**src/rtl/fifo_pkg.sv**
```systemverilog
// Shared constants and small helpers for the FIFO read-side stream stage.
package fifo_pkg;

  localparam int D_SIZE_DEF = 8;
  localparam int P_SIZE_DEF = 4;
  localparam int BUF_DEPTH  = 3;

  typedef logic [1:0] ptr_t;
  typedef logic [1:0] lvl_t;

  typedef enum logic [1:0] {
    OP_IDLE = 2'b00,
    OP_POP  = 2'b01,
    OP_PUSH = 2'b10,
    OP_BOTH = 2'b11
  } buf_op_t;

  // Pointers walk 0,1,2 and wrap; the buffer is not a power of two deep.
  function automatic ptr_t ptr_next(input ptr_t p);
    ptr_t n;
    if (p == ptr_t'(BUF_DEPTH - 1)) n = '0;
    else n = p + ptr_t'(1);
    return n;
  endfunction

endpackage

```
**src/rtl/fifo_rd_buf.sv**
```systemverilog
// Three-entry register FIFO holding words returned by the FIFO memory
// until the downstream stream interface accepts them.
module fifo_rd_buf
  import fifo_pkg::*;
#(
  parameter int D_SIZE = D_SIZE_DEF
) (
  input  logic              r_clk,
  input  logic              r_rstn,
  input  logic              push,
  input  logic [D_SIZE-1:0] push_data,
  input  logic              flush,
  input  logic              out_ready,
  output logic [D_SIZE-1:0] out_data,
  output logic              out_valid,
  output lvl_t              count
);

  logic [D_SIZE-1:0] mem_reg [BUF_DEPTH];
  ptr_t              wr_ptr_reg;
  ptr_t              rd_ptr_reg;
  lvl_t              count_reg;
  logic              pop;
  logic              push_ok;
  buf_op_t           op;

  assign pop     = (count_reg != '0) && out_ready;
  assign push_ok = push && !flush;
  assign op      = buf_op_t'({push_ok, pop});

  generate
    for (genvar gi = 0; gi < BUF_DEPTH; gi++) begin : g_entry
      always_ff @(posedge r_clk or negedge r_rstn) begin
        if (!r_rstn) begin
          mem_reg[gi] <= '0;
        end else if (push_ok && (wr_ptr_reg == ptr_t'(gi))) begin
          mem_reg[gi] <= push_data;
        end
      end
    end
  endgenerate

  // Flush takes priority over any transfer in the same cycle.
  always_ff @(posedge r_clk or negedge r_rstn) begin
    if (!r_rstn) begin
      wr_ptr_reg <= '0;
      rd_ptr_reg <= '0;
      count_reg  <= '0;
    end else if (flush) begin
      wr_ptr_reg <= '0;
      rd_ptr_reg <= '0;
      count_reg  <= '0;
    end else begin
      if (push_ok) wr_ptr_reg <= ptr_next(wr_ptr_reg);
      if (pop)     rd_ptr_reg <= ptr_next(rd_ptr_reg);
      case (op)
        OP_PUSH: count_reg <= count_reg + lvl_t'(1);
        OP_POP:  count_reg <= count_reg - lvl_t'(1);
        default: count_reg <= count_reg;
      endcase
    end
  end

  always_comb begin
    out_data = mem_reg[0];
    case (rd_ptr_reg)
      2'd1:    out_data = mem_reg[1];
      2'd2:    out_data = mem_reg[2];
      default: out_data = mem_reg[0];
    endcase
  end

  assign out_valid = (count_reg != '0);
  assign count     = count_reg;

`ifndef SYNTHESIS
  a_no_push_when_full: assert property (
    @(posedge r_clk) disable iff (!r_rstn)
    !(push_ok && (count_reg == lvl_t'(BUF_DEPTH)))
  );
`endif

endmodule

```
**src/rtl/fifo_rd_stream.sv**
```systemverilog
// Read-side stream adapter: issues pops to the FIFO read-pointer stage and
// buffers the returned words behind a valid/ready interface.
module fifo_rd_stream
  import fifo_pkg::*;
#(
  parameter int D_SIZE    = D_SIZE_DEF,
  parameter int BUF_DEPTH = fifo_pkg::BUF_DEPTH
) (
  input  logic              r_clk,
  input  logic              r_rstn,
  input  logic              empty,
  input  logic [D_SIZE-1:0] rd_data,
  output logic              r_inc,
  input  logic              flush,
  output logic [D_SIZE-1:0] out_data,
  output logic              out_valid,
  input  logic              out_ready,
  output logic [1:0]        out_level
);

  logic pend_reg;
  lvl_t count;
  logic [2:0] committed;

  // Words already buffered plus the one still in flight from the memory.
  assign committed = {1'b0, count} + {2'b00, pend_reg};

  // Reset gates the request directly so no pop leaks out while held in reset.
  assign r_inc = r_rstn && !empty && !flush && (committed < 3'(BUF_DEPTH));

  always_ff @(posedge r_clk or negedge r_rstn) begin
    if (!r_rstn) begin
      pend_reg <= 1'b0;
    end else begin
      pend_reg <= r_inc;
    end
  end

  fifo_rd_buf #(
    .D_SIZE (D_SIZE)
  ) u_buf (
    .r_clk     (r_clk),
    .r_rstn    (r_rstn),
    .push      (pend_reg && !flush),
    .push_data (rd_data),
    .flush     (flush),
    .out_ready (out_ready),
    .out_data  (out_data),
    .out_valid (out_valid),
    .count     (count)
  );

  assign out_level = count;

`ifndef SYNTHESIS
  a_committed_bound: assert property (
    @(posedge r_clk) disable iff (!r_rstn)
    committed <= 3'(BUF_DEPTH)
  );
`endif

endmodule

```
**config.mk**
```make
export PLATFORM = asap7
export DESIGN_NAME = fifo_rd_stream
export DESIGN_NICKNAME = d
export VERILOG_FILES = /design/src/rtl/fifo_pkg.sv /design/src/rtl/fifo_rd_buf.sv /design/src/rtl/fifo_rd_stream.sv
export SDC_FILE = /design/constraint.sdc
export NUM_CORES = 1
export LEC_CHECK = 0
export BUFFER_PORTS_ARGS = -buffer_cell BUFx2_ASAP7_75t_R
export CORE_MARGIN = 2
export CORE_UTILIZATION = 58
export CORNER = TC
export DETAILED_ROUTE_END_ITERATION = 8
export PLACE_DENSITY = 0.81
export SETUP_SLACK_MARGIN = 20.0
export SYNTH_ARGS = -nofsm -noshare
export SYNTH_HDL_FRONTEND = slang
export SYNTH_SLANG_ARGS = --single-unit
```
**constraint.sdc**
```tcl
# times in ps, capacitances in fF
create_clock -name r_clk -period 220 [get_ports r_clk]
set_input_delay 22 -clock r_clk [delete_from_list [all_inputs] [get_ports r_clk]]
set_output_delay 22 -clock r_clk [all_outputs]
set_load 2 [all_outputs]
```
**asap7_excerpts/config.mk**
```make
# Some lines of asap7/config.mk
# The design's config.mk overrides what is set with ?=.
export DONT_USE_CELLS          = *x1p*_ASAP7* *xp*_ASAP7*
export DONT_USE_CELLS          += SDF* ICG*
export PLACE_DENSITY ?= 0.60
export MIN_ROUTING_LAYER       ?= M2
export MIN_CLK_ROUTING_LAYER   ?= M4
export MAX_ROUTING_LAYER       ?= M7
```
**asap7_excerpts/tech.lef**
```lef
# Some lines of asap7/lef/asap7_tech_1x_201209.lef
LAYER M1
  TYPE ROUTING ;
  DIRECTION VERTICAL ;
  PITCH 0.036 ;
  WIDTH 0.018 ;
END M1
LAYER M2
  TYPE ROUTING ;
  DIRECTION HORIZONTAL ;
  WIDTH 0.018 ;
  PITCH 0.045 0.036 ;
END M2
LAYER M3
  TYPE ROUTING ;
  DIRECTION VERTICAL ;
  PITCH 0.036 ;
  WIDTH 0.018 ;
END M3
LAYER M4
  TYPE ROUTING ;
  DIRECTION HORIZONTAL ;
  PITCH 0.048 ;
  WIDTH 0.024 ;
END M4
LAYER M5
  TYPE ROUTING ;
  DIRECTION VERTICAL ;
  PITCH 0.048 ;
  WIDTH 0.024 ;
END M5
LAYER M6
  TYPE ROUTING ;
  DIRECTION HORIZONTAL ;
  PITCH 0.064 ;
  WIDTH 0.032 ;
END M6
LAYER M7
  TYPE ROUTING ;
  DIRECTION VERTICAL ;
  PITCH 0.064 ;
  WIDTH 0.032 ;
  TYPE ROUTING ;
  DIRECTION VERTICAL ;
END M7
# Some lines of asap7/lef/asap7sc7p5t_28_R_1x_220121a.lef
SITE asap7sc7p5t
  CLASS CORE ;
  SIZE 0.054 BY 0.270 ;
END asap7sc7p5t
```
**asap7_excerpts/setRC.tcl**
```tcl
# Some lines of asap7/setRC.tcl
# Resistance in kohm and capacitance in fF, per um of wire. Final timing uses extracted values instead.
set_layer_rc -layer M2 -resistance 4.62311E-02 -capacitance 1.84542E-01
set_layer_rc -layer M3 -resistance 3.63251E-02 -capacitance 1.53955E-01
set_layer_rc -layer M4 -resistance 2.03083E-02 -capacitance 1.89434E-01
set_layer_rc -layer M5 -resistance 1.93005E-02 -capacitance 1.71593E-01
set_layer_rc -layer M6 -resistance 1.18619E-02 -capacitance 1.76146E-01
set_layer_rc -layer M7 -resistance 1.25311E-02 -capacitance 1.47030E-01
set_wire_rc -signal -resistance 3.23151E-02 -capacitance 1.73323E-01
set_wire_rc -clock -resistance 5.13971E-02 -capacitance 1.44549E-01
```
**asap7_excerpts/cells.lib**
```liberty
/* An excerpt, not the whole library; the values are those that the flow read. It holds, for a
   selection of cell families, the type with the most total area after synthesis (run 1). Some cells
   of the worst setup path after layout (run 1) are included. Some of that path's arcs have their
   delay table, with only the index points near the path's slews and loads. Of an arc's conditions,
   only those that set its delay on the path are kept. Further tables are examples, with their first
   few index points only. All files have the units and conditions of the first. Other cells,
   attributes and tables are omitted. */
/* asap7/lib/NLDM/asap7sc7p5t_AO_RVT_TT_nldm_211120.lib.gz */
library (asap7sc7p5t_AO_RVT_TT_nldm_211120) {
  delay_model : table_lookup;
  capacitive_load_unit (1,ff);
  leakage_power_unit : "1pW";
  time_unit : "1ps";
  voltage_unit : "1V";
  nom_temperature : 25;
  nom_voltage : 0.7;
  operating_conditions (PVT_0P7V_25C) {
    process : 1;
    temperature : 25;
    voltage : 0.7;
  }
  lu_table_template (delay_template_7x7_x1) {
    variable_1 : input_net_transition;
    variable_2 : total_output_net_capacitance;
  }
  cell (AO21x1_ASAP7_75t_R) {
    area : 0.08748;
    leakage_power () {
      value : 121.333;
    }
    pin (Y) {
      direction : output;
      function : "(A1 * A2) + (B)";
      timing () {
        related_pin : "B";
        timing_sense : positive_unate;
        timing_type : combinational;
        when : "(!A1 * A2)";
        cell_fall (delay_template_7x7_x1) {
          index_1 ("5, 10, 20");
          index_2 ("0.72, 1.44");
          values ( \
            "20.81, 23.8612", \
            "22.0584, 25.1099", \
            "24.6174, 27.6486" \
          );
        }
      }
    }
    pin (A1) {
      direction : input;
      capacitance : 0.556025;
      rise_capacitance : 0.556025;
      fall_capacitance : 0.547479;
    }
    pin (A2) {
      direction : input;
      capacitance : 0.57002;
      rise_capacitance : 0.57002;
      fall_capacitance : 0.56961;
    }
    pin (B) {
      direction : input;
      capacitance : 0.570737;
      rise_capacitance : 0.56451;
      fall_capacitance : 0.570737;
    }
  }
}
/* asap7/lib/NLDM/asap7sc7p5t_INVBUF_RVT_TT_nldm_220122.lib.gz */
library (asap7sc7p5t_INVBUF_RVT_TT_nldm_211120) {
  lu_table_template (delay_template_7x7_x1) {
    variable_1 : input_net_transition;
    variable_2 : total_output_net_capacitance;
  }
  cell (BUFx6f_ASAP7_75t_R) {
    area : 0.1458;
    pin (Y) {
      direction : output;
      function : "A";
      timing () {
        related_pin : "A";
        timing_sense : positive_unate;
        timing_type : combinational;
        cell_rise (delay_template_7x7_x1) {
          index_1 ("20, 40");
          index_2 ("11.52, 23.04, 46.08");
          values ( \
            "26.3731, 34.3126, 49.7557", \
            "31.4782, 39.4574, 54.9336" \
          );
        }
      }
    }
    pin (A) {
      direction : input;
      capacitance : 1.20287;
      rise_capacitance : 1.20169;
      fall_capacitance : 1.20287;
    }
  }
}
/* asap7/lib/NLDM/asap7sc7p5t_OA_RVT_TT_nldm_211120.lib.gz */
library (asap7sc7p5t_OA_RVT_TT_nldm_211120) {
  lu_table_template (delay_template_7x7_x1) {
    variable_1 : input_net_transition;
    variable_2 : total_output_net_capacitance;
  }
  power_lut_template (power_template_7x7_x1) {
    variable_1 : input_transition_time;
    variable_2 : total_output_net_capacitance;
  }
  cell (OA211x2_ASAP7_75t_R) {
    area : 0.11664;
    pin (Y) {
      direction : output;
      function : "(A1 * B * C) + (A2 * B * C)";
      timing () {
        related_pin : "B";
        timing_sense : positive_unate;
        timing_type : combinational;
        when : "(A1 * A2 * C)";
        cell_fall (delay_template_7x7_x1) {
          index_1 ("5, 10, 20");
          index_2 ("1.44, 2.88, 5.76");
          values ( \
            "35.09, 39.0991, 45.5272", \
            "36.8354, 40.8781, 47.2683", \
            "40.1358, 44.159, 50.5925" \
          );
        }
      }
    }
    pin (A1) {
      direction : input;
      capacitance : 0.488092;
      rise_capacitance : 0.483123;
      fall_capacitance : 0.488092;
    }
    pin (A2) {
      direction : input;
      capacitance : 0.516908;
      rise_capacitance : 0.516651;
      fall_capacitance : 0.516908;
    }
    pin (B) {
      direction : input;
      capacitance : 0.393812;
      rise_capacitance : 0.393812;
      fall_capacitance : 0.387549;
    }
    pin (C) {
      direction : input;
      capacitance : 0.404454;
      rise_capacitance : 0.404454;
      fall_capacitance : 0.395856;
    }
  }
  cell (OA21x2_ASAP7_75t_R) {
    area : 0.10206;
    leakage_power () {
      value : 177.822;
    }
    pin (Y) {
      direction : output;
      function : "(A1 * B) + (A2 * B)";
      internal_power () {
        related_pin : "B";
        when : "(!A1 * A2)";
        rise_power (power_template_7x7_x1) {
          index_1 ("5, 10, 20");
          index_2 ("1.44, 2.88, 5.76");
          values ( \
            "0.171632, 0.179926, 0.188341", \
            "0.167973, 0.176017, 0.184647", \
            "0.163838, 0.167562, 0.176935" \
          );
        }
      }
    }
    pin (A1) {
      direction : input;
      capacitance : 0.554684;
      rise_capacitance : 0.547145;
      fall_capacitance : 0.554684;
    }
    pin (A2) {
      direction : input;
      capacitance : 0.584891;
      rise_capacitance : 0.583924;
      fall_capacitance : 0.584891;
    }
    pin (B) {
      direction : input;
      capacitance : 0.572654;
      rise_capacitance : 0.572654;
      fall_capacitance : 0.565111;
    }
  }
}
/* asap7/lib/NLDM/asap7sc7p5t_SEQ_RVT_TT_nldm_220123.lib */
library (asap7sc7p5t_SEQ_RVT_TT_nldm_220123) {
  lu_table_template (delay_template_7x7) {
    variable_1 : input_net_transition;
    variable_2 : total_output_net_capacitance;
  }
  power_lut_template (passive_power_template_7x1) {
    variable_1 : input_transition_time;
  }
  cell (DFFASRHQNx1_ASAP7_75t_R) {
    area : 0.37908;
    leakage_power () {
      value : 288.555;
    }
    pin (QN) {
      direction : output;
      function : "IQN";
      timing () {
        related_pin : "CLK";
        timing_sense : non_unate;
        timing_type : rising_edge;
        cell_rise (delay_template_7x7) {
          index_1 ("10, 20, 40, 80");
          index_2 ("0.72, 1.44, 2.88, 5.76");
          values ( \
            "53.0107, 58.1956, 66.7304, 80.8384", \
            "56.3661, 61.5683, 70.0939, 84.197", \
            "61.9452, 67.1315, 75.668, 89.7751", \
            "69.8395, 75.034, 83.5705, 97.6775" \
          );
        }
      }
    }
    pin (CLK) {
      direction : input;
      capacitance : 0.462899;
      rise_capacitance : 0.462899;
      fall_capacitance : 0.461096;
      internal_power () {
        when : "(!D * !RESETN * !SETN * !QN)";
        rise_power (passive_power_template_7x1) {
          index_1 ("5, 10");
          values ( \
            "0.267014, 0.264108" \
          );
        }
      }
    }
    pin (D) {
      direction : input;
      capacitance : 0.561679;
      rise_capacitance : 0.561679;
      fall_capacitance : 0.558755;
    }
    pin (RESETN) {
      direction : input;
      capacitance : 0.73979;
      rise_capacitance : 0.73979;
      fall_capacitance : 0.737324;
    }
    pin (SETN) {
      direction : input;
      capacitance : 1.07945;
      rise_capacitance : 1.07724;
      fall_capacitance : 1.07945;
    }
    ff (IQN,IQNN) {
      clear : "!SETN";
      clocked_on : "CLK";
      next_state : "!D";
      preset : "!RESETN";
    }
  }
}
/* asap7/lib/NLDM/asap7sc7p5t_SIMPLE_RVT_TT_nldm_211120.lib.gz */
library (asap7sc7p5t_SIMPLE_RVT_TT_nldm_211120) {
  lu_table_template (delay_template_7x7_x1) {
    variable_1 : input_net_transition;
    variable_2 : total_output_net_capacitance;
  }
  cell (NAND2x1_ASAP7_75t_R) {
    area : 0.08748;
    pin (Y) {
      direction : output;
      function : "(!A) + (!B)";
      timing () {
        related_pin : "B";
        timing_sense : negative_unate;
        timing_type : combinational;
        cell_fall (delay_template_7x7_x1) {
          index_1 ("10, 20, 40");
          index_2 ("0.72, 1.44, 2.88");
          values ( \
            "8.14373, 10.2745, 14.4145", \
            "10.2158, 13.1088, 17.7457", \
            "12.9037, 16.8992, 23.1671" \
          );
        }
      }
    }
    pin (A) {
      direction : input;
      capacitance : 0.990183;
      rise_capacitance : 0.990183;
      fall_capacitance : 0.953971;
    }
    pin (B) {
      direction : input;
      capacitance : 0.990331;
      rise_capacitance : 0.988843;
      fall_capacitance : 0.990331;
    }
  }
  cell (OR5x1_ASAP7_75t_R) {
    area : 0.11664;
    leakage_power () {
      value : 76.8221;
    }
    pin (Y) {
      direction : output;
      function : "(A) + (B) + (C) + (D) + (E)";
    }
    pin (A) {
      direction : input;
      capacitance : 0.516661;
      rise_capacitance : 0.516661;
      fall_capacitance : 0.515297;
    }
    pin (B) {
      direction : input;
      capacitance : 0.469667;
      rise_capacitance : 0.458156;
      fall_capacitance : 0.469667;
    }
    pin (C) {
      direction : input;
      capacitance : 0.468006;
      rise_capacitance : 0.456165;
      fall_capacitance : 0.468006;
    }
    pin (D) {
      direction : input;
      capacitance : 0.468636;
      rise_capacitance : 0.457041;
      fall_capacitance : 0.468636;
    }
    pin (E) {
      direction : input;
      capacitance : 0.505944;
      rise_capacitance : 0.493509;
      fall_capacitance : 0.505944;
    }
  }
}
```
# Use of the excerpt's cells after synthesis (run 1)
[synth_cells_by_type]
columns = ["lib_cell", "n", "area_um2"]
rows = [
  ["DFFASRHQNx1", 31, 11.751],
  ["OA21x2", 19, 1.939],
  ["OR5x1", 16, 1.866],
  ["AO21x1", 17, 1.487],
  ["BUFx6f", 9, 1.312],
  ["OA211x2", 9, 1.050],
  ["NAND2x1", 10, 0.875],
  ["other types (24)", 91, 7.596],
  ["all cells", 202, 27.877],
]

# Cell delays on the worst setup path of the routed design (run 1)
# Loads are pin plus wire capacitance. Wire resistance can move a delay away from a plain table lookup.
[layout_launch]
kind = "register to output"
launch_clock_arrival_ps = 52.5
[layout_arcs]
columns = ["lib_cell", "arc", "edge_in_out", "wire_delay_in_ps", "in_slew_ps", "fanout", "output_load_fF", "cell_delay_ps"]
rows = [
  ["DFFASRHQNx1", "CLK -> QN", "rise -> rise", 0.0, 32.5, 2, 2.54, 71.5],
  ["BUFx6f", "A -> Y", "rise -> rise", 0.1, 36.6, 20, 17.18, 31.8],
  ["NAND2x1", "B -> Y", "rise -> fall", 5.8, 37.1, 1, 0.46, 11.1],
  ["OA211x2", "B -> Y", "fall -> fall", 0.0, 12.4, 1, 0.66, 35.4],
  ["AO21x1", "B -> Y", "fall -> fall", 0.0, 12.8, 1, 0.65, 22.4],
  ["BUFx3", "A -> Y", "fall -> fall", 0.0, 9.3, 1, 2.19, 19.2],
]
[layout_path_end]
t_arrival_ps = 250.2
required_ps = 198.0
path_slack_ps = -52.2

==> results of run 1 <==
-- routing by layer --
layer  vias up  GRT usage [%]  routed length [um]
M3         196           13.3                 337
M4          21           2.21                  76
M6           0              0                   0
M1         830              -                   -
M2        1183           12.1                 198
M7           -              0                   0
M5           0           2.04                  17
-- synth_stat cells (3+ instances only) --
cell         count  share of area (%)
INVx1           29                4.6
OA21x2          19                7.0
OR5x1           16                6.7
AO21x2           9                3.3
AND3x1           3               0.94
NOR2x1           8                2.5
AO21x1          17                5.3
AND2x2           4                1.3
AND5x1           8                3.3
DFFASRHQNx1     31                 42
BUFx3            6                1.9
NAND2x1         10                3.1
OA211x2          9                3.8
AND4x1           3                1.1
BUFx6f           9                4.7
-- power by group through the flow --
stage               Sequential (mW)  Clock, mW  Combinational (mW)
detailed placement            0.155          0               0.107
global placement              0.155          0               0.106
floorplan                     0.154          0              0.0864
global route                  0.152      0.143               0.129
finish                        0.151      0.138               0.123
CTS                           0.151      0.137               0.117
-- logic make-up (layout without fill, tap and decap cells) --
| group | Yosys count | after routing |
|---|---|---|
| AND/OR/NAND/NOR | 58 | 58 |
| AO/OA/AOI/OAI | 58 | 58 |
| buffers and inverters | 53 | 100 |
| other | 1 | 31 |
| flip-flops | 31 | 31 |
| XOR/XNOR | 1 | 1 |
-- path summary, 6_finish.rpt --
check / start / endpoint / cells after the start / slack (ps)
setup / recovery: u_buf.rd_ptr_reg[1] / out_data[1] / 5 / -52
hold / removal: empty / pend_reg / 4 / 5
setup reg to reg: pend_reg / u_buf.mem_reg[17] / 5 / -7
hold reg to reg: u_buf.mem_reg[15] / u_buf.mem_reg[15] / 2 / 73
max in group asynchronous: r_rstn / u_buf.wr_ptr_reg[0] / 3 / 177
min in group asynchronous: r_rstn / u_buf.rd_ptr_reg[0] / 3 / 11
-- cell type report --
type | count | area [sq um] | share of cell area (%)
Sequential cell | 31 | 11.8 | 32.2
Inverter | 33 | 1.69 | 4.64
Clock buffer | 8 | 0.977 | 2.68
Timing Repair Buffer | 59 | 5.99 | 16.4
Tap cell | 50 | 1.46 | 4.00
Tie cell | 31 | 1.36 | 3.72
Multi-Input combinational cell | 117 | 13.3 | 36.3
-- timing repair --
| item | 4_1_cts | 5_1_grt |
|---|---|---|
| hold endpoints to repair | 24 | 0 |
| gates cloned | 1 | 0 |
| setup buffers | 11 | 8 |
| gates resized for setup | 31 | 15 |
| hold buffers | 2 | 0 |
| pin swaps | 21 | 23 |
| endpoints found under the setup margin | 20 | 39 |
-- layout by cell type (no fill, tap or decap), drive strengths merged --
master and n:
AOI21 1, AO21 26, DFFASRHQN 31, OA211 9
BUF 67, AND2 4, OR4 2, AND4 5
INV 33, OR2 1, AND5 8, AO221 1
TIEHI 31, OAI21 2, OA21 19, AND3 3
XNOR2 1, NAND2 11, NOR2 8, OR5 16
-- worst min-delay path: cells and delay by family --
kind	cells	cell delay, ps
AND/OR/NAND/NOR	1	17
buffers and inverters	3	38
-- metrics by stage --
stage / utilization, % / instance area (sq um) / setup TNS [ps] / setup slack, ps
finish: 78.8 / 36.5 / -503 / -52.2
global route: 78.8 / 36.5 / -580 / -59.5
CTS: 76.3 / 35.3 / -377 / -46.1
detailed placement: 67.5 / 31.2 / 0 / 12.4
global placement: 67.5 / 31.2 / 0 / 14.5
floorplan: - / 29.2 / 0 / 23.1
==> impl_metrics.yaml, run 1 <==
status:
  status: "finished with violations"
  failed_checks: "setup timing"
route:
  vias: 2230
  drt_pass1_iterations: 4
  drt.antenna.violating_nets: 0
  detailedRoute.firstIterationViolations: 67
  post_drt_wl_per_cell_um: 1.91
  drc: 0
  detail_route.vias_per_cell: 6.78
  sum_of_routed_wire_length_over_all_layers_um: 630
cts:
  cts-root-to-sink-buffers: 2
  cts.sink_count: 31
  tritoncts_clock_tree: "built"
  cts_htree_levels: 2
  tritoncts.num_buffers: 5
  clk_pin_slew_ps: 32
  clk_root_buffer_cell: "BUFx2"
  clk_latency_ps: 53
synthesis:
  synth-simple-area-share_pct: 21.4
  synth.yosys.seq_area_share_pct: 42.2
  dominant_combinational_cell_family_by_area_after_synthesis: "simple AND/OR/NAND/NOR gates"
  yosys_register_bits: 31
  synth_compound_gate_area_share_pct: 21.1
  syn_inst: 202
  synth_top_flop_cell: "DFFASRHQNx1"
  post_synth.cell_area_avg_sq_um: 0.138
  netlist_area_sq_um: 27.9
  xor_and_xnor_area_share_after_synthesis_pct: 0.575
  post_synthesis_share_of_cell_area_spent_on_full_adders_half_adders_and_majority_gates_pct: 0
  ys.warnings.count: 1
  synthDistinctLibCells: 31
  async_set_or_reset_flop_fraction_in_the_synthesized_netlist_pct: 100
place:
  place_hpwl_um: 386
  globalplace.congestion: 0.538
  numPortBuffers: 24
  placedCellCount: 299
pwr:
  internal-power_uw: 284
  leakagePower_nw: 32.2
  power.switching_uw: 128
  p_sw_share_pct: 31.1
  power.combinational.fraction_pct: 29.8
  max-vdd-ir-drop_v: 0.00259
  power_frac_clock_pct: 33.5
  sequential_group_share_of_total_power_pct: 36.7
  fin_total_pwr_uw: 412
  power.density_cell_area_nw_per_um2: 11300
floorplanning:
  initial_core_util_pct: 60.2
  floorplan.rows: 25
  die_width_um: 10.9
  pin_count: 25
  chipHeight_um: 10.9
  die_area_sq_um: 120
  area_of_the_core_sq_um: 46.3
finish:
  layoutNonFillerInstCount: 329
  antenna_cells: 0
  layout.nets: 291
  fillerInstances: 202
  largest_reg_flops: 24
  syn2layout_area_growth_pct: 30.9
  post_route_cells_drive_above_1_share_pct: 45.9
sta:
  finalMaxSlewViolations: 0
  skew_final_ps: 5.89
  worst_slew_margin_rel_pct: 70.6
  timing.final.setup_violations: 31
  holdWs_ps: 4.72
  rsz0062_at_grt: "yes"
  finalHoldViolCount: 0
  fmax_mhz: 3670
  post-route-worst-setup-slack_ps: -52.2
  finalCriticalPeriod_ps: 272
  timing_worst_slew_pin_value_ps: 94.2
  post-route-period-util_pct: 124
critical_path:
  critical_path_class: "reg -> out"
  cp.arrival_ps: 250
  timing.critical_path.cells: "BUFx6f > NAND2x1 > OA211x2 > AO21x1 > BUFx3"
  setup.worst_path.end_class: "output pin"
  critical-path-max-stage-delay_ps: 72
  critical_path.startpoint_type: "register"
  cp_top_family: "flip-flops"
  path_buf_inv: 2
  largest_fanout_on_the_critical_path: 20
  critical_path_required_ps: 198
  cpMaxStageDelayCell: "DFFASRHQNx1"
grt:
  grtUsageTotal_pct: 6.15
  grt_max_degree: 32
  globalRoute.totalOverflow: 0
  grt_pass1_vias: 1990
  grt_pass1_wl_um: 960
hold_path:
  min-delay-path-class: "in -> reg"
run:
  max_cap_viol_count: 0
No activity file was read; power rests on OpenSTA's default activity.
==> run 2, diff against run 1 <==
Settings changed: BUFFER_PORTS_ARGS -buffer_cell BUFx2_ASAP7_75t_R to unset, CORE_UTILIZATION 58 to 63, DONT_BUFFER_PORTS set to 1.
==> run 2 against run 1 <==
  * The flow still finishes with violations (setup timing)
  * Sequential share of layout area increased by 0.93 points
  * Power decreased by 9.5%
  * Utilization increased by 4.3 points
  * Combinational power decreased by 11%
  * Non-clock buffer count decreased by 12
  * Sequential cell count unchanged
  * Largest power group unchanged
==> impl_metrics.yaml, run 2 (same netlist as run 1, synthesis figures left out) <==
sta:
  post-route-worst-setup-slack_ps: -44.1
  fmax_mhz: 3790
  timing_worst_slew_pin_value_ps: 135
  rsz0062_at_grt: "yes"
  timing.final.setup_violations: 14
  finalHoldViolCount: 0
  finalMaxSlewViolations: 0
  skew_final_ps: 3.72
  finalCriticalPeriod_ps: 264
  post-route-period-util_pct: 120
  worst_slew_margin_rel_pct: 57.8
cts:
  tritoncts.num_buffers: 5
  cts-root-to-sink-buffers: 2
  clk_root_buffer_cell: "BUFx2"
  cts.sink_count: 31
  clk_latency_ps: 50
  clk_pin_slew_ps: 28
  cts_htree_levels: 2
  tritoncts_clock_tree: "built"
route:
  drt.antenna.violating_nets: 0
  post_drt_wl_per_cell_um: 2.11
  drt_pass1_iterations: 4
  detailedRoute.firstIterationViolations: 58
  detail_route.vias_per_cell: 7.12
  vias: 2237
  sum_of_routed_wire_length_over_all_layers_um: 664
  drc: 0
grt:
  routing_usage_on_m4_pct: 2.72
  grtUsageTotal_pct: 6.98
  grt_pass1_vias: 2009
  m2_usage_pct: 14.0
  groute.layer.m3.usage_pct: 14.9
  grt_pass1_wl_mm: 1.01
  grt_max_degree: 33
  globalRoute.busiestLayer: "M3"
  globalRoute.totalOverflow: 0
critical_path:
  critical_path.startpoint: "u_buf.rd_ptr_reg[1]"
  critical_path_class: "reg -> out"
  r2r_slack_ps: -2
  worstSetupEndpoint: "out_data[4]"
  r2r-end: "u_buf.mem_reg[1]"
  setup.worst_path.end_class: "output pin"
  cp.arrival_ps: 242
  critical_path.startpoint_type: "register"
  worst_reg_to_reg_path_cell_count: 6
  largest_fanout_on_the_critical_path: 28
  timing.rr.start: "pend_reg"
  critical_path_required_ps: 198
floorplanning:
  pin_count: 25
  floorplan.rows: 24
  chipHeight_um: 10.7
  die_width_um: 10.7
  die_area_sq_um: 113
  area_of_the_core_sq_um: 42.7
  initial_core_util_pct: 65.3
place:
  globalplace.congestion: 0.519
  place_hpwl_um: 394
  post-place-ws_ps: 19.6
  numPortBuffers: 0
finish:
  fillerInstances: 166
  post_route_cells_drive_above_1_share_pct: 45.1
  layout.nets: 279
  top_library_cells_by_usage_in_the_layout_fill_and_taps_aside: "31 x DFFASRHQNx1, 31 x TIEHIx1, 26 x INVx1"
  utilization_pct: 83.1
  antenna_cells: 0
  syn2layout_area_growth_pct: 27.2
  largest_reg_flops: 24
hold_path:
  min-delay-path-class: "in -> reg"
pwr:
  leakagePower_nw: 30.2
  max-vdd-ir-drop_v: 0.00292
  power.density_cell_area_nw_per_um2: 10500
run:
  max_cap_viol_count: 0
status:
  failed_checks: "setup timing"
  status: "finished with violations"
==> run 2: cell types whose count changed in the layout (fill, tap and decap cells not counted), moves of 2 or more <==
cell	change
BUFx12f	+2
BUFx3	-9
BUFx6f	-8
INVx3	-2
==> run 2: worst min-delay path by stage <==
stage | depth (start not counted) | slack, ps | start | end
floorplan | 0 | 0.8 | r_rstn | pend_reg
global placement | 0 | 2 | r_rstn | u_buf.count[0]
detailed placement | 0 | 2 | r_rstn | u_buf.count[0]
CTS | 3 | 0.8 | out_ready | u_buf.count[0]
global route | 2 | 1 | out_ready | u_buf.rd_ptr_reg[1]
finish | 2 | 5 | out_ready | u_buf.rd_ptr_reg[1]
==> run 2: per-layer routing <==
layer / vias up / wire length, um
M1: 805 / -
M2: 1181 / 184
M3: 213 / 350
M4: 36 / 98
M5: 2 / 30
M6: 0 / 0
M7: - / 0
==> run 2: power by group <==
part | internal, mW | switching (mW) | leakage [nW] | total, mW
logic | 0.0543 | 0.0561 | 24.6 | 0.110
registers | 0.141 | 0.0115 | 4.75 | 0.152
clock network | 0.0572 | 0.0532 | 0.887 | 0.110
==> run 2: area by class of cell <==
cell class	instances	area [sq um]	share of cell area, %
repair buffers	47	4.94	13.9
inverters	33	1.69	4.77
well taps	48	1.40	3.95
tie cells	31	1.36	3.82
flip-flops and latches	31	11.8	33.1
clock buffers	7	0.744	2.10
multi-input cells	117	13.6	38.3
==> run 2: critical path: stages (launching register included) <==
cell and delay, ps:
DFFASRHQNx1 71, BUFx10 38, NAND2x1 12, OA211x2 36
AO21x1 28
==> run 2: stage by stage <==
stage / setup TNS, ps / instances / hold slack [ps] / instance area, sq um / power [mW]
2_1_floorplan: 0 / 232 / 0.837 / 29.2 / 0.240
3_3_place_gp: 0 / 272 / 1.68 / 29.3 / 0.240
3_5_place_dp: 0 / 272 / 1.74 / 29.3 / 0.242
4_1_cts: -266 / 307 / 0.790 / 34.3 / 0.366
5_1_grt: -406 / 314 / 1.29 / 35.5 / 0.385
6_report: -324 / 314 / 4.77 / 35.5 / 0.373
==> run 2: repair_timing <==
action                                  CTS  global route
gates resized for setup                  28            11
hold buffers                             15             1
setup buffers                            12             5
endpoints found under the setup margin   26            41
hold endpoints to repair                 46             1
pin swaps                                17            17
cloned                                    1             1
==> run 3, diff against run 2 <==
Settings changed: CELL_PAD_IN_SITES_DETAIL_PLACEMENT set to 0, CELL_PAD_IN_SITES_GLOBAL_PLACEMENT set to 1, CORE_UTILIZATION 63 to 50.
==> run 3 against run 2 <==
  * The flow still finishes with violations (setup timing)
  * Final cell count is 0.96% higher
  * Via count decreased by 3.5%
  * First-iteration DRC count down 17%
  * Non-clock buffer count decreased by 4
  * Critical path depth is the same
  * Power decreased by 1.8%
  * Register-to-register slack gained 2 ps
  * Sequential cell count unchanged
  * Clock power about the same
  * Largest cell class unchanged
==> impl_metrics.yaml, run 3 (same netlist as run 1, synthesis figures left out) <==
status:
  status: "finished with violations"
  failed_checks: "setup timing"
floorplanning:
  area_of_the_core_sq_um: 53.9
  die_width_um: 11.5
  floorplan.rows: 27
  die_area_sq_um: 131
  initial_core_util_pct: 51.7
  pin_count: 25
  chipHeight_um: 11.5
cts:
  cts_htree_levels: 2
  clk_pin_slew_ps: 29
  cts.sink_count: 31
  clk_root_buffer_cell: "BUFx2"
  cts-root-to-sink-buffers: 2
  tritoncts.num_buffers: 5
  clk_latency_ps: 50
  tritoncts_clock_tree: "built"
pwr:
  power.density_cell_area_nw_per_um2: 10400
  max-vdd-ir-drop_v: 0.00270
  leakagePower_nw: 28.8
place:
  placed_area_sq_um: 29.3
  numPortBuffers: 0
  post-place-ws_ps: 22.1
  place_hpwl_um: 393
  globalplace.congestion: 0.546
finish:
  multi_input_area_sq_um: 13.5
  ff_latch_area_sq_um: 11.8
  syn2layout_area_growth_pct: 25.8
  antenna_cells: 0
  largest_reg_flops: 24
  postLayoutCellArea_sq_um: 35.1
  fillerInstances: 273
  top_library_cells_by_usage_in_the_layout_fill_and_taps_aside: "31 x DFFASRHQNx1, 31 x TIEHIx1, 28 x INVx1"
  post_route_cells_drive_above_1_share_pct: 43.3
  layout.nets: 275
sta:
  skew_final_ps: 3.53
  fmax_mhz: 3910
  post-route-period-util_pct: 116
  finalHoldViolCount: 0
  rsz0062_at_grt: "yes"
  timing_worst_slew_pin_value_ps: 145
  timing.final.setup_violations: 16
  worst_slew_margin_rel_pct: 54.6
  finalMaxSlewViolations: 0
  post-route-worst-setup-slack_ps: -36.0
  finalCriticalPeriod_ps: 256
critical_path:
  cp.arrival_ps: 234
  r2r-end: "u_buf.mem_reg[7]"
  timing.rr.start: "pend_reg"
  worst_reg_to_reg_path_cell_count: 5
  critical_path_required_ps: 198
  critical_path.startpoint_type: "register"
  largest_fanout_on_the_critical_path: 16
  cpMaxStageDelayCell: "DFFASRHQNx1"
  critical_path_class: "reg -> out"
  critical_path.startpoint: "u_buf.rd_ptr_reg[1]"
  setup.worst_path.end_class: "output pin"
  timing.critical_path.cells: "BUFx10 > NAND2x1 > OA211x2 > AO21x2"
  critical-path-max-stage-delay_ps: 70
  r2r_slack_ps: -0.5
route:
  sum_of_routed_wire_length_over_all_layers_um: 635
  vias: 2159
  drt_pass1_iterations: 3
  detailedRoute.firstIterationViolations: 48
  drc: 0
  drt.antenna.violating_nets: 0
  detail_route.vias_per_cell: 6.81
  post_drt_wl_per_cell_um: 2.00
grt:
  grt_pass1_wl_um: 963
  grt_max_degree: 33
  globalRoute.totalOverflow: 0
  grtUsageTotal_pct: 5.50
  grt_pass1_vias: 1935
hold_path:
  min-delay-path-class: "in -> async"
run:
  max_cap_viol_count: 0
## run 3: changes by cell type in the layout (fill, tap and decap cells not counted), moves of 2 or more
cell / delta
BUFx3: -4
BUFx6f: -2
INVx1: +2
INVx2: -2
BUFx2: +3
## run 3: layout make-up
| cell class | instances | share of cell area (%) |
|---|---|---|
| Clock buffer | 8 | 2.04 |
| Inverter | 33 | 4.70 |
| Multi-Input combinational cell | 117 | 38.5 |
| Sequential cell | 31 | 33.5 |
| Tap cell | 54 | 4.49 |
| Tie cell | 31 | 3.87 |
| Timing Repair Buffer | 43 | 12.8 |
## run 3: power by group
part	total (mW)	internal (mW)	switching, mW
Combinational	0.108	0.0531	0.0546
Clock	0.108	0.0509	0.0568
Sequential	0.151	0.141	0.0103
Total	0.366	0.244	0.122
## run 3: timing repair
item / CTS / global route
pin swaps: 18 / 14
setup buffers: 10 / 4
hold buffers: 16 / 1
hold endpoints to repair: 46 / 1
endpoints found under the setup margin: 23 / 42
gates cloned: 1 / 1
resized for setup: 21 / 11
## run 3: how the worst max path moves through the flow
stage,endpoint,slack (ps),cells past startpoint
after CTS,out_data[0],-34,4
after detailed placement,out_data[0],22,4
after floorplan,out_data[2],23,3
final,out_data[0],-36,4
after global routing,out_data[5],-42,4
after global placement,u_buf.mem_reg[19],25,3
## run 3: per-layer routing
metal	global-route usage, %	routed length [um]	vias to the layer above
M1	-	-	798
M2	11.6	223	1215
M3	11.4	325	126
M4	2.15	64	20
M5	1.53	22	0
M6	0	0	0
M7	0	0	-
## run 3: through the flow
stage | hold WS, ps | total power [mW] | cells | utilization, % | setup TNS, ps
after floorplan | 0.837 | 0.240 | 232 | - | 0
after global placement | 1.82 | 0.240 | 276 | 54.4 | 0
after detailed placement | 1.75 | 0.241 | 276 | 54.4 | 0
after CTS | 2.25 | 0.362 | 311 | 62.7 | -248
after global routing | 2.45 | 0.378 | 317 | 65.0 | -419
final | 3.23 | 0.366 | 317 | 65.0 | -271
## run 3: critical path, delay by kind of cell, from the launching register on
kind | cells | cell delay, ps
buffers and inverters | 1 | 34
AND/OR/NAND/NOR | 1 | 10
flip-flops | 1 | 70
AO/OA/AOI/OAI | 2 | 65
